--- config.mk ---
export PLATFORM = ihp-sg13g2
export DESIGN_NAME = pe_filter_rx
export DESIGN_NICKNAME = d
export VERILOG_FILES = /design/src/rtl/pe_filter_rx.sv
export SDC_FILE = /design/constraint.sdc
export NUM_CORES = 1
export LEC_CHECK = 0
export BUFFER_PORTS_ARGS = -buffer_cell sg13g2_buf_4
export CAP_MARGIN = 20
export CORE_ASPECT_RATIO = 1.5
export CORE_MARGIN = 20
export CORE_UTILIZATION = 59
export CTS_CLUSTER_DIAMETER = 120
export DETAILED_ROUTE_END_ITERATION = 16
export PLACE_DENSITY = 0.95
export SYNTH_ARGS = -nofsm -noshare
export SYNTH_HDL_FRONTEND = slang
export SYNTH_SLANG_ARGS = --single-unit
export TNS_END_PERCENT = 5
--- constraint.sdc ---
create_clock -name clk -period 4.6 [get_ports clk]
set_input_delay 0.23 -clock clk [delete_from_list [all_inputs] [get_ports clk]]
set_output_delay 0.23 -clock clk [all_outputs]
set_load 0.03 [all_outputs]
--- src/rtl/pe_filter_rx.sv ---
`default_nettype none
// ============================================================================
// Module   : pe_filter_rx
// Purpose  : PE-side filter packet receiver; captures one filter row addressed
//            to this PE and forwards all other packets to the next hop.
// Revision : 1.0 - initial release
// ============================================================================
module pe_filter_rx #(
  parameter int         WIDTH_DATA  = 13,
  parameter int         WIDTH_F     = 5,
  parameter logic [1:0] FILTER_TYPE = 2'b00
) (
  input  logic                  clk,
  input  logic                  rst,
  input  logic [7:0]            my_addr,
  input  logic                  in_valid,
  output logic                  in_ready,
  input  logic [31:0]           in_data,
  output logic                  fwd_valid,
  input  logic                  fwd_ready,
  output logic [31:0]           fwd_data,
  output logic                  row_valid,
  input  logic [2:0]            rd_idx,
  output logic [WIDTH_DATA-1:0] rd_data,
  input  logic                  row_release,
  output logic [3:0]            fill_count,
  output logic                  bad_idx
);

  typedef enum logic [0:0] {
    ST_FILL = 1'b0,
    ST_FULL = 1'b1
  } state_t;

  localparam logic [7:0] C_WIDTH_F = 8'(WIDTH_F);

  state_t                state_q, state_d;
  logic [WIDTH_DATA-1:0] entries_q [WIDTH_F];
  logic [WIDTH_DATA-1:0] entries_d [WIDTH_F];
  logic [WIDTH_F-1:0]    loaded_q, loaded_d;
  logic [3:0]            fill_count_q, fill_count_d;
  logic                  bad_idx_q, bad_idx_d;

  logic                  w_match;
  logic                  w_accept;
  logic                  w_idx_ok;
  logic [7:0]            w_idx;
  logic [WIDTH_DATA-1:0] w_value;
  logic                  unused_rsvd;

  // Bit 31 is reserved and plays no part in routing.
  assign unused_rsvd = in_data[31];

  assign w_match  = (in_data[30:29] == FILTER_TYPE) && (in_data[28:21] == my_addr);
  assign w_idx    = in_data[20:13];
  assign w_value  = in_data[WIDTH_DATA-1:0];
  assign w_idx_ok = (w_idx < C_WIDTH_F);

  // Routing is decided from in_data alone, which upstream holds while stalled.
  assign in_ready  = w_match ? (state_q == ST_FILL) : fwd_ready;
  assign fwd_valid = in_valid && !w_match;
  assign fwd_data  = in_data;
  assign w_accept  = in_valid && in_ready && w_match;

  assign row_valid  = (state_q == ST_FULL);
  assign fill_count = fill_count_q;
  assign bad_idx    = bad_idx_q;

  always_comb begin
    rd_data = '0;
    for (int i = 0; i < WIDTH_F; i++) begin
      if (rd_idx == 3'(i)) rd_data = entries_q[i];
    end
  end

  always_comb begin
    state_d      = state_q;
    entries_d    = entries_q;
    loaded_d     = loaded_q;
    fill_count_d = fill_count_q;
    bad_idx_d    = bad_idx_q;
    case (state_q)
      ST_FILL: begin
        if (w_accept) begin
          if (w_idx_ok) begin
            for (int i = 0; i < WIDTH_F; i++) begin
              if (w_idx == 8'(i)) begin
                entries_d[i] = w_value;
                loaded_d[i]  = 1'b1;
                if (!loaded_q[i]) fill_count_d = fill_count_q + 4'd1;
              end
            end
            if (&loaded_d) state_d = ST_FULL;
          end else begin
            bad_idx_d = 1'b1;
          end
        end
      end
      ST_FULL: begin
        // Entries keep their old values; only the bookkeeping is cleared.
        if (row_release) begin
          state_d      = ST_FILL;
          loaded_d     = '0;
          fill_count_d = 4'd0;
        end
      end
      default: state_d = ST_FILL;
    endcase
  end

  always_ff @(posedge clk or posedge rst) begin
    if (rst) begin
      state_q      <= ST_FILL;
      loaded_q     <= '0;
      fill_count_q <= 4'd0;
      bad_idx_q    <= 1'b0;
      for (int i = 0; i < WIDTH_F; i++) entries_q[i] <= '0;
    end else begin
      state_q      <= state_d;
      loaded_q     <= loaded_d;
      fill_count_q <= fill_count_d;
      bad_idx_q    <= bad_idx_d;
      for (int i = 0; i < WIDTH_F; i++) entries_q[i] <= entries_d[i];
    end
  end

endmodule
`default_nettype wire
==> flow_summary.ini, run 1 <==
[place]
pre_cts_ws_ns = 2.55
placed_cells = 423
routabilityCongestion = 0.626
io_buffers = 98
detailed_place_hpwl_um = 11700

[clock_tree]
clkSlewWorstSetupHoldPaths_ns = 0.03
tritoncts = done
cts-hold-fix-buffers = 0
cts_buffer_depth = 2
cts_setup_buffers = 0
cts_root_buf = buf_4
worstSkewPairLatency_ns = 0.33
htreeDepth = 4
cts_resized = 0
cts_made_buffers = 17
cts_sinks = 76

[worst_setup_path]
cp_max_fo = 8
cp-start-kind = primary input
cp.arrival_ns = 1.93
endpoint_kind = register
crit_path_start = my_addr[2]
required_ns = 4.81
r2r_start = row_valid$_DFF_PP0_
path_class = primary input to register

[timing]
tightest_slew_ns = 0.694
hold_viol_final = 0
finalCritPeriodShare_pct = 37.4
holdWs_ns = 0.0952
finalSetupViolCount = 0
fmax_mhz = 582
drv_slew = 0
drv_fanout = 1
period_minus_slack_ns = 1.72
post-route-worst-setup-slack_ns = 2.88
finClkSkew_ns = 0.00332
max_slew_margin_pct = 72.3
rsz0062_at_grt = false
tns_ns = 0

[power_and_ir_drop]
p_per_area_nw_per_um2 = 163
leakage_nw = 278
irDropWorstVdd_mv = 1.71

[global_routing]
antenna_found_initial = 0
grt_pass1_vias = 2992
grt_pass1_wl_um = 22500
grt.overflow.total = 0
grt_usage_pct = 9.09
grt_max_degree = 17

[routing]
via_count = 2902
drt.antenna.violating_nets = 0
drc_errors = 0
wl_metal4_um = 451
wl_metal3_um = 6140
drt_iter0_drc = 158
vias_per_cell = 6.54
wl_metal2_um = 8200
drt-pass1-iter-count = 4
wl_per_cell_um = 33.3
wl_um = 14800

[run_status]
status = complete, but fails checks
violations = max-fanout violations

[finish]
fin_cells = 444
drive_above_1_share_pct = 26.4
area_delta_synth_final_pct = 21.2
layout.nets = 490
antenna-diode-count = 0

[logic_synthesis]
synthCells = 351
synth_seq_area_share_pct = 51.8
yosys_warnings = 1
synth.cell_area_um2 = 7190
post_synth_num_cell_types = 27
ys_ff_latch = 76
postSynthAreaPerCell_um2 = 20.5
ys.flop_type = dfrbpq_1
syn_nets = 399

[worst_hold_path]
min-delay-start = row_release
hold_path.class = primary input to register

[floorplanning]
coreArea_um2 = 11900
fp-row-count = 35
die_area_um2 = 22800
dieHeight_um = 175
start_util_pct = 60.5
fp.dieW_um = 130
io-pin-count = 101
nWellTaps = 0

[run]
max_cap_viol_count = 0
-- placed cells by master, fill, tap and decap left out --
master | synthesis | final
inv_1 | 12 | 16
or2_1 | 1 | 1
mux4_1 | 1 | 1
a22oi_1 | 13 | 13
nand3_1 | 5 | 5
buf_1 | 41 | 28
dfrbpq_1 | 76 | 76
nand2_1 | 16 | 16
a21o_1 | 1 | 1
nor4_1 | 2 | 2
o21ai_1 | 15 | 15
and3_1 | 2 | 2
mux2_1 | 96 | 96
a221oi_1 | 1 | 1
nor4_2 | 2 | 2
nor2b_1 | 7 | 7
nand2b_1 | 2 | 2
buf_8 | 5 | 16
a21oi_1 | 7 | 7
and4_1 | 1 | 1
buf_4 | 5 | 99
and2_1 | 5 | 5
nor3_1 | 8 | 8
xor2_1 | 8 | 8
nand4_1 | 7 | 7
nor2_1 | 9 | 9
-- synthesized netlist by cell type, types with 3 or more instances --
| cell | number | area [µm²] |
|---|---|---|
| buf_1 | 41 | 298 |
| a22oi_1 | 13 | 141 |
| a21oi_1 | 7 | 63.5 |
| and2_1 | 5 | 45.4 |
| dfrbpq_1 | 76 | 3720 |
| nor2_1 | 9 | 65.3 |
| o21ai_1 | 15 | 136 |
| buf_4 | 5 | 72.6 |
| nand3_1 | 5 | 45.4 |
| buf_8 | 5 | 118 |
| mux2_1 | 96 | 1740 |
| inv_1 | 12 | 65.3 |
| xor2_1 | 8 | 116 |
| buf_2 | 3 | 27.2 |
| nand4_1 | 7 | 76.2 |
| nand2_1 | 16 | 116 |
| nor2b_1 | 7 | 63.5 |
| nor3_1 | 8 | 72.6 |
-- flip-flops by register name (all words and copies together), names as in the netlist --
| register | count |
|---|---|
| entries_q | 65 |
| row_valid | 1 |
| bad_idx | 1 |
| loaded_q | 5 |
| fill_count | 4 |
-- layer usage --
metal	vias up	track usage (%)	part of all wire [%]
Metal1	1453	-	-
Metal2	1373	25.3	55
Metal3	76	12.8	42
Metal4	0	0.0627	3.0
Metal5	-	0	0
-- area by class of cell --
cell class,instances,area (µm²)
inverter,12,65.3
clock buffer,17,392
sequential,76,3720
fill,460,3170
multi-input combinational,209,2880
clock inverter,4,21.8
timing repair buffer,126,1630
-- power by group --
| part | internal (W) | switching, W | total (W) |
|---|---|---|---|
| logic | 0.0000448 | 0.0000533 | 0.0000982 |
| registers | 0.000886 | 0.000000188 | 0.000886 |
| clock network | 0.000265 | 0.000171 | 0.000435 |
-- final timing paths --
check / end / slack, ns / depth (start not counted)
worst max-delay path: entries_q[11]$_DFFE_PP0P_ / 2.88 / 7
worst min-delay path: row_valid$_DFF_PP0_ / 0.1 / 3
worst max register to register: entries_q[11]$_DFFE_PP0P_ / 2.89 / 5
worst min register to register: bad_idx$_DFFE_PP0P_ / 0.29 / 1
max in group asynchronous: entries_q[23]$_DFFE_PP0P_ / 3.64 / 5
min in group asynchronous: entries_q[34]$_DFFE_PP0P_ / 0.18 / 2
-- critical path, stage by stage --
cell and delay [ns]:
buf_4 0.06, xor2_1 0.10, nor3_1 0.20, and3_1 0.25, nand4_1 0.58, buf_1 0.32, mux2_1 0.19
-- cells by family after synthesis --
kind of cell / count (synthesis) / share of synthesized area, %
flip-flops: 76 / 51.8
multiplexers: 97 / 24.8
AND/OR/NAND/NOR: 67 / 8.59
AO/OA/AOI/OAI: 37 / 5.12
XOR/XNOR: 8 / 1.62
buffers and inverters: 66 / 8.08
-- per-stage QoR --
stage | instance area, µm² | util (%) | power [W]
floorplan | 7190 | - | 0.000945
global placement | 8300 | 69.9 | 0.000991
detailed placement | 8300 | 69.9 | 0.000994
CTS | 8710 | 73.3 | 0.00142
global route | 8710 | 73.3 | 0.00145
finish | 8710 | 73.3 | 0.00142
No activity file was read; power rests on OpenSTA's default activity.
==> run 2: changes to the inputs <==
ABC_AREA = 1   (was not set)
CORE_UTILIZATION = 54   (was 59)
PLACE_DENSITY = 0.9   (was 0.95)
clock period = 1.8 ns   (was 4.6 ns; I/O delays follow)
==> flow_summary.ini, run 2 <==
[worst_setup_path]
path_class = primary input to register
cp_cell_sequence = buf_4 -> xnor2_1 -> nand4_1 -> nor2b_1 -> nand2_2 -> nor2_2 -> nand3_1 -> inv_2 -> nand2_2 -> buf_1 -> o21ai_1
crit_top_cell = nand2_2
cp_max_fo = 8
worst_path_max_delay_cell = nand3_1
rrSetupSlack_ns = 0.56
cp.arrival_ns = 1.46
cpLargestDelayFamily = simple AND/OR/NAND/NOR gates
required_ns = 1.99
path_buf_inv = 3
cp-start-kind = primary input
cp_slowest_stage_delay_ns = 0.19
endpoint_kind = register

[power_and_ir_drop]
leakage_nw = 293
seqPwrFrac_pct = 62.9
p_per_area_nw_per_um2 = 422
irDropWorstVdd_mv = 3.74
p_int_w = 0.00307
p_switching_w = 0.000564
swShare_pct = 15.5
pwr-share-clk_pct = 30.5
p_comb_share_pct = 6.6

[clock_tree]
cts-hold-fix-buffers = 3
cts_root_buf = buf_4
cts_buffer_depth = 2
cts_sinks = 76
cts_made_buffers = 17
clkSlewWorstSetupHoldPaths_ns = 0.03
cts_setup_buffers = 0
cts_resized = 0
worstSkewPairLatency_ns = 0.33
tritoncts = done
htreeDepth = 4

[global_routing]
grt_max_degree = 17
grt_usage_pct = 9.25
grt_pass1_vias = 3406
grt.overflow.total = 0
grt_pass1_wl_um = 23700
antenna_found_initial = 0

[logic_synthesis]
post_synth_num_cell_types = 25
synth_seq_area_share_pct = 54.5
synth.area.top_cells = dfrbpq_1 54%, nand2_1 13%, o21ai_1 9.4%
synth.cell_area_um2 = 6830
syn_nets = 497
synthMuxAreaShare_pct = 0
synth-xor-area-share_pct = 0.850
postSynthAreaPerCell_um2 = 15.2
netlist.area_leader.share_pct = 54.5
synth_comb_area_leader = simple AND/OR/NAND/NOR gates
yosys_warnings = 1
yosys.area_share.simple_pct = 23.0
synth_compound_area_share_pct = 13.1
synthTopCellsByCount = 121 x nand2_1, 76 x dfrbpq_1, 71 x o21ai_1, 37 x buf_1, 31 x inv_1
ys.flop_type = dfrbpq_1
synthCells = 449
ys_ff_latch = 76
synth.most_common_cell = nand2_1
synth_top_area_cell = dfrbpq_1

[run_status]
status = complete, but fails checks
violations = max-fanout violations

[floorplanning]
fp-row-count = 35
coreArea_um2 = 12100
die_area_um2 = 23400
start_util_pct = 56.4
io-pin-count = 101
nWellTaps = 0
dieHeight_um = 178
fp.dieW_um = 132

[routing]
drt.antenna.violating_nets = 0
drc_errors = 0
via_count = 3504
wl_um = 15400
wl_per_cell_um = 27.4
wl_metal4_um = 1270
drt-pass1-iter-count = 4
vias_per_cell = 6.22
wl_metal3_um = 6510
wl_metal2_um = 7620
drt_iter0_drc = 182

[timing]
finalCritPeriodShare_pct = 70.6
hold_viol_final = 0
rsz0062_at_grt = false
drv_fanout = 1
tightest_slew_ns = 0.497
max_slew_margin_pct = 80.2
period_minus_slack_ns = 1.27
finClkSkew_ns = 0.00480
drv_slew = 0
fmax_mhz = 787
finalSetupViolCount = 0
tns_ns = 0

[finish]
area_delta_synth_final_pct = 26.0
top_register = entries_q
drive_above_1_share_pct = 22.4
fillers = 507
antenna-diode-count = 0
layout.nets = 609
final_common_cell = nand2_1
largest_reg_flops = 65
mostFrequentLayoutCells = 121 x nand2_1, 99 x buf_4, 76 x dfrbpq_1
final_core_util_pct = 71.0

[place]
io_buffers = 98
routabilityCongestion = 0.597
detailed_place_hpwl_um = 12000

[worst_hold_path]
hold_path.class = primary input to register

[run]
max_cap_viol_count = 0
run 2: stage by stage:
stage	setup slack (ns)	hold slack, ns	power (W)	instances	area (µm²)
2_1_floorplan	0.181	0.164	0.00242	449	6830
3_3_place_gp	0.290	0.180	0.00253	537	8110
3_5_place_dp	0.206	0.180	0.00254	537	8110
4_1_cts	0.541	0.00763	0.00364	561	8580
5_1_grt	0.421	0.00352	0.00372	563	8610
6_report	0.530	0.0228	0.00363	563	8610
run 2: path summary, 6_finish.rpt:
check | to | depth (start not counted) | startpoint
min in group asynchronous | entries_q[64]$_DFFE_PP0P_ | 2 | rst
worst min-delay path | entries_q[39]$_DFFE_PP0P_ | 3 | in_data[0]
worst min register to register | bad_idx$_DFFE_PP0P_ | 2 | bad_idx$_DFFE_PP0P_
worst max register to register | entries_q[45]$_DFFE_PP0P_ | 6 | row_valid$_DFF_PP0_
worst max-delay path | entries_q[45]$_DFFE_PP0P_ | 11 | in_data[26]
max in group asynchronous | fill_count[0]$_DFFE_PP0P_ | 4 | rst
run 2: final cells by class:
class / count / area, µm² / share of cell area, %
Clock inverter: 4 / 21.8 / 0.253
Timing Repair Buffer: 140 / 1770 / 20.6
Multi-Input combinational cell: 294 / 2520 / 29.3
Inverter: 32 / 176 / 2.04
Clock buffer: 17 / 392 / 4.55
Sequential cell: 76 / 3720 / 43.2
run 2: logic make-up after synthesis:
logic type      Yosys count
buf+inv                  79
xor+xnor                  4
flops                    76
compound gates           95
simple gates            195
run 2: power by group through the flow:
stage	combinational (W)	sequential [W]	clock [W]
floorplan	0.000111	0.00231	0
global placement	0.000227	0.00231	0
detailed placement	0.000233	0.00231	0
CTS	0.000239	0.00228	0.00112
global route	0.000256	0.00228	0.00118
finish	0.000240	0.00228	0.00111
run 2: worst min-delay path, stage by stage:
cell     delay [ns]
buf_4          0.06
inv_1          0.09
o21ai_1        0.08
run 2: routing by layer:
layer   vias to the layer above  global-route usage (%)  share of wire, %
Metal1                     1755                       -                 -
Metal4                        0                   0.915               8.2
Metal3                      163                    13.4                42
Metal5                        -                       0                 0
Metal2                     1586                    24.3                49
==> run 3: changes to the inputs <==
clock period = 1.25 ns   (was 1.8 ns; I/O delays follow)
==> flow_summary.ini, run 3 (same netlist as run 2, synthesis figures left out) <==
[finish]
drive_above_1_share_pct = 24.0
layout.nets = 646
top_register = entries_q
fin_area_um2 = 9070
antenna-diode-count = 0
mostFrequentLayoutCells = 121 x nand2_1, 111 x buf_4, 76 x dfrbpq_1
fin_cells = 600
final_common_cell = nand2_1
area_delta_synth_final_pct = 32.7
seqCellArea_um2 = 3720
multi_input_area_um2 = 2520
fillers = 484
largest_reg_flops = 65

[clock_tree]
htreeDepth = 4
cts_made_buffers = 17
cts_setup_buffers = 0
clkSlewWorstSetupHoldPaths_ns = 0.03
worstSkewPairLatency_ns = 0.34
tritoncts = done
cts_buffer_depth = 2
cts_resized = 0
cts_root_buf = buf_4
cts-hold-fix-buffers = 15
cts_sinks = 76

[floorplanning]
nWellTaps = 0
coreArea_um2 = 12100
fp-row-count = 35
fp.dieW_um = 132
io-pin-count = 101
dieHeight_um = 178
start_util_pct = 56.4
die_area_um2 = 23400

[worst_setup_path]
cpLargestDelayFamily = simple AND/OR/NAND/NOR gates
rrSetupSlack_ns = 0.17
cp_cell_sequence = nor2_2 -> nand3_1 -> inv_2 -> nand2_2 -> buf_1 -> o21ai_1
cp_slowest_stage_delay_ns = 0.22
cp_max_fo = 6
cp.arrival_ns = 1.27
worst_path_max_delay_cell = dfrbpq_1
path_buf_inv = 2
path_class = register to register
required_ns = 1.44
cp-start-kind = register
endpoint_kind = register

[global_routing]
grt_pass1_wl_um = 24500
grt.overflow.total = 0
grt_pass1_vias = 3520
antenna_found_initial = 0
grt_usage_pct = 9.41
grt_max_degree = 17

[timing]
tightest_slew_ns = 0.321
drv_slew = 0
fmax_mhz = 927
rsz0062_at_grt = false
finalCritPeriodShare_pct = 86.3
drv_fanout = 1
finalSetupViolCount = 0
finClkSkew_ns = 0.00553
period_minus_slack_ns = 1.08
hold_viol_final = 0
max_slew_margin_pct = 87.2

[run_status]
violations = max-fanout violations
status = complete, but fails checks

[worst_hold_path]
hold_path.class = primary input to register

[power_and_ir_drop]
p_per_area_nw_per_um2 = 581
irDropWorstVdd_mv = 6.57
leakage_nw = 275

[routing]
drc_errors = 0
drt_iter0_drc = 241
via_count = 3729
wl_per_cell_um = 26.2
drt.antenna.violating_nets = 0
wl_um = 15700
vias_per_cell = 6.22
drt-pass1-iter-count = 4

[place]
placed_cells = 564
detailed_place_hpwl_um = 12200
routabilityCongestion = 0.593
place_area_um2 = 8410
io_buffers = 98

[run]
max_cap_viol_count = 0
-- run 3: stage by stage --
stage | worst slack [ns] | setup TNS, ns | util, % | total power, W | hold slack (ns)
3_5_place_dp | -0.0798 | -2.31 | 69.3 | 0.00367 | 0.125
5_1_grt | 0.0936 | 0 | 74.7 | 0.00540 | 0.0164
2_1_floorplan | 0.0873 | 0 | - | 0.00348 | 0.136
3_3_place_gp | -0.0377 | -0.261 | 69.3 | 0.00366 | 0.125
6_report | 0.171 | 0 | 74.7 | 0.00527 | 0.0114
4_1_cts | 0.179 | 0 | 74.7 | 0.00529 | 0.00203
-- run 3: layout make-up --
cell class	count	share of cell area, %
clock inverter	4	0.240
multi-input combinational	294	27.8
timing repair buffer	177	24.6
inverter	32	1.96
sequential	76	41.1
clock buffer	17	4.32
-- run 3: per-layer routing --
| layer | track usage, % | vias up | wire [µm] |
|---|---|---|---|
| Metal5 | 0 | - | 0 |
| Metal4 | 0 | 0 | 852 |
| Metal3 | 13.5 | 157 | 6710 |
| Metal2 | 25.8 | 1749 | 8160 |
| Metal1 | - | 1823 | - |
-- run 3: tightest hold or removal path, cell delays in order --
cell and delay [ns]:
buf_4 0.07, nor3_1 0.06, o21ai_1 0.09
-- run 3: power by group --
part,switching [W],internal [W]
logic,0.000198,0.000179
clock network,0.000633,0.000973
registers,0.00000189,0.00329
-- run 3: worst paths after layout --
| kind | to | depth (start not counted) | start |
|---|---|---|---|
| max in group asynchronous | entries_q[34]$_DFFE_PP0P_ | 5 | rst |
| setup / recovery | entries_q[30]$_DFFE_PP0P_ | 6 | row_valid$_DFF_PP0_ |
| hold reg to reg | bad_idx$_DFFE_PP0P_ | 2 | bad_idx$_DFFE_PP0P_ |
| hold / removal | bad_idx$_DFFE_PP0P_ | 3 | in_data[16] |
| setup reg to reg | entries_q[30]$_DFFE_PP0P_ | 6 | row_valid$_DFF_PP0_ |
| min in group asynchronous | entries_q[17]$_DFFE_PP0P_ | 3 | rst |
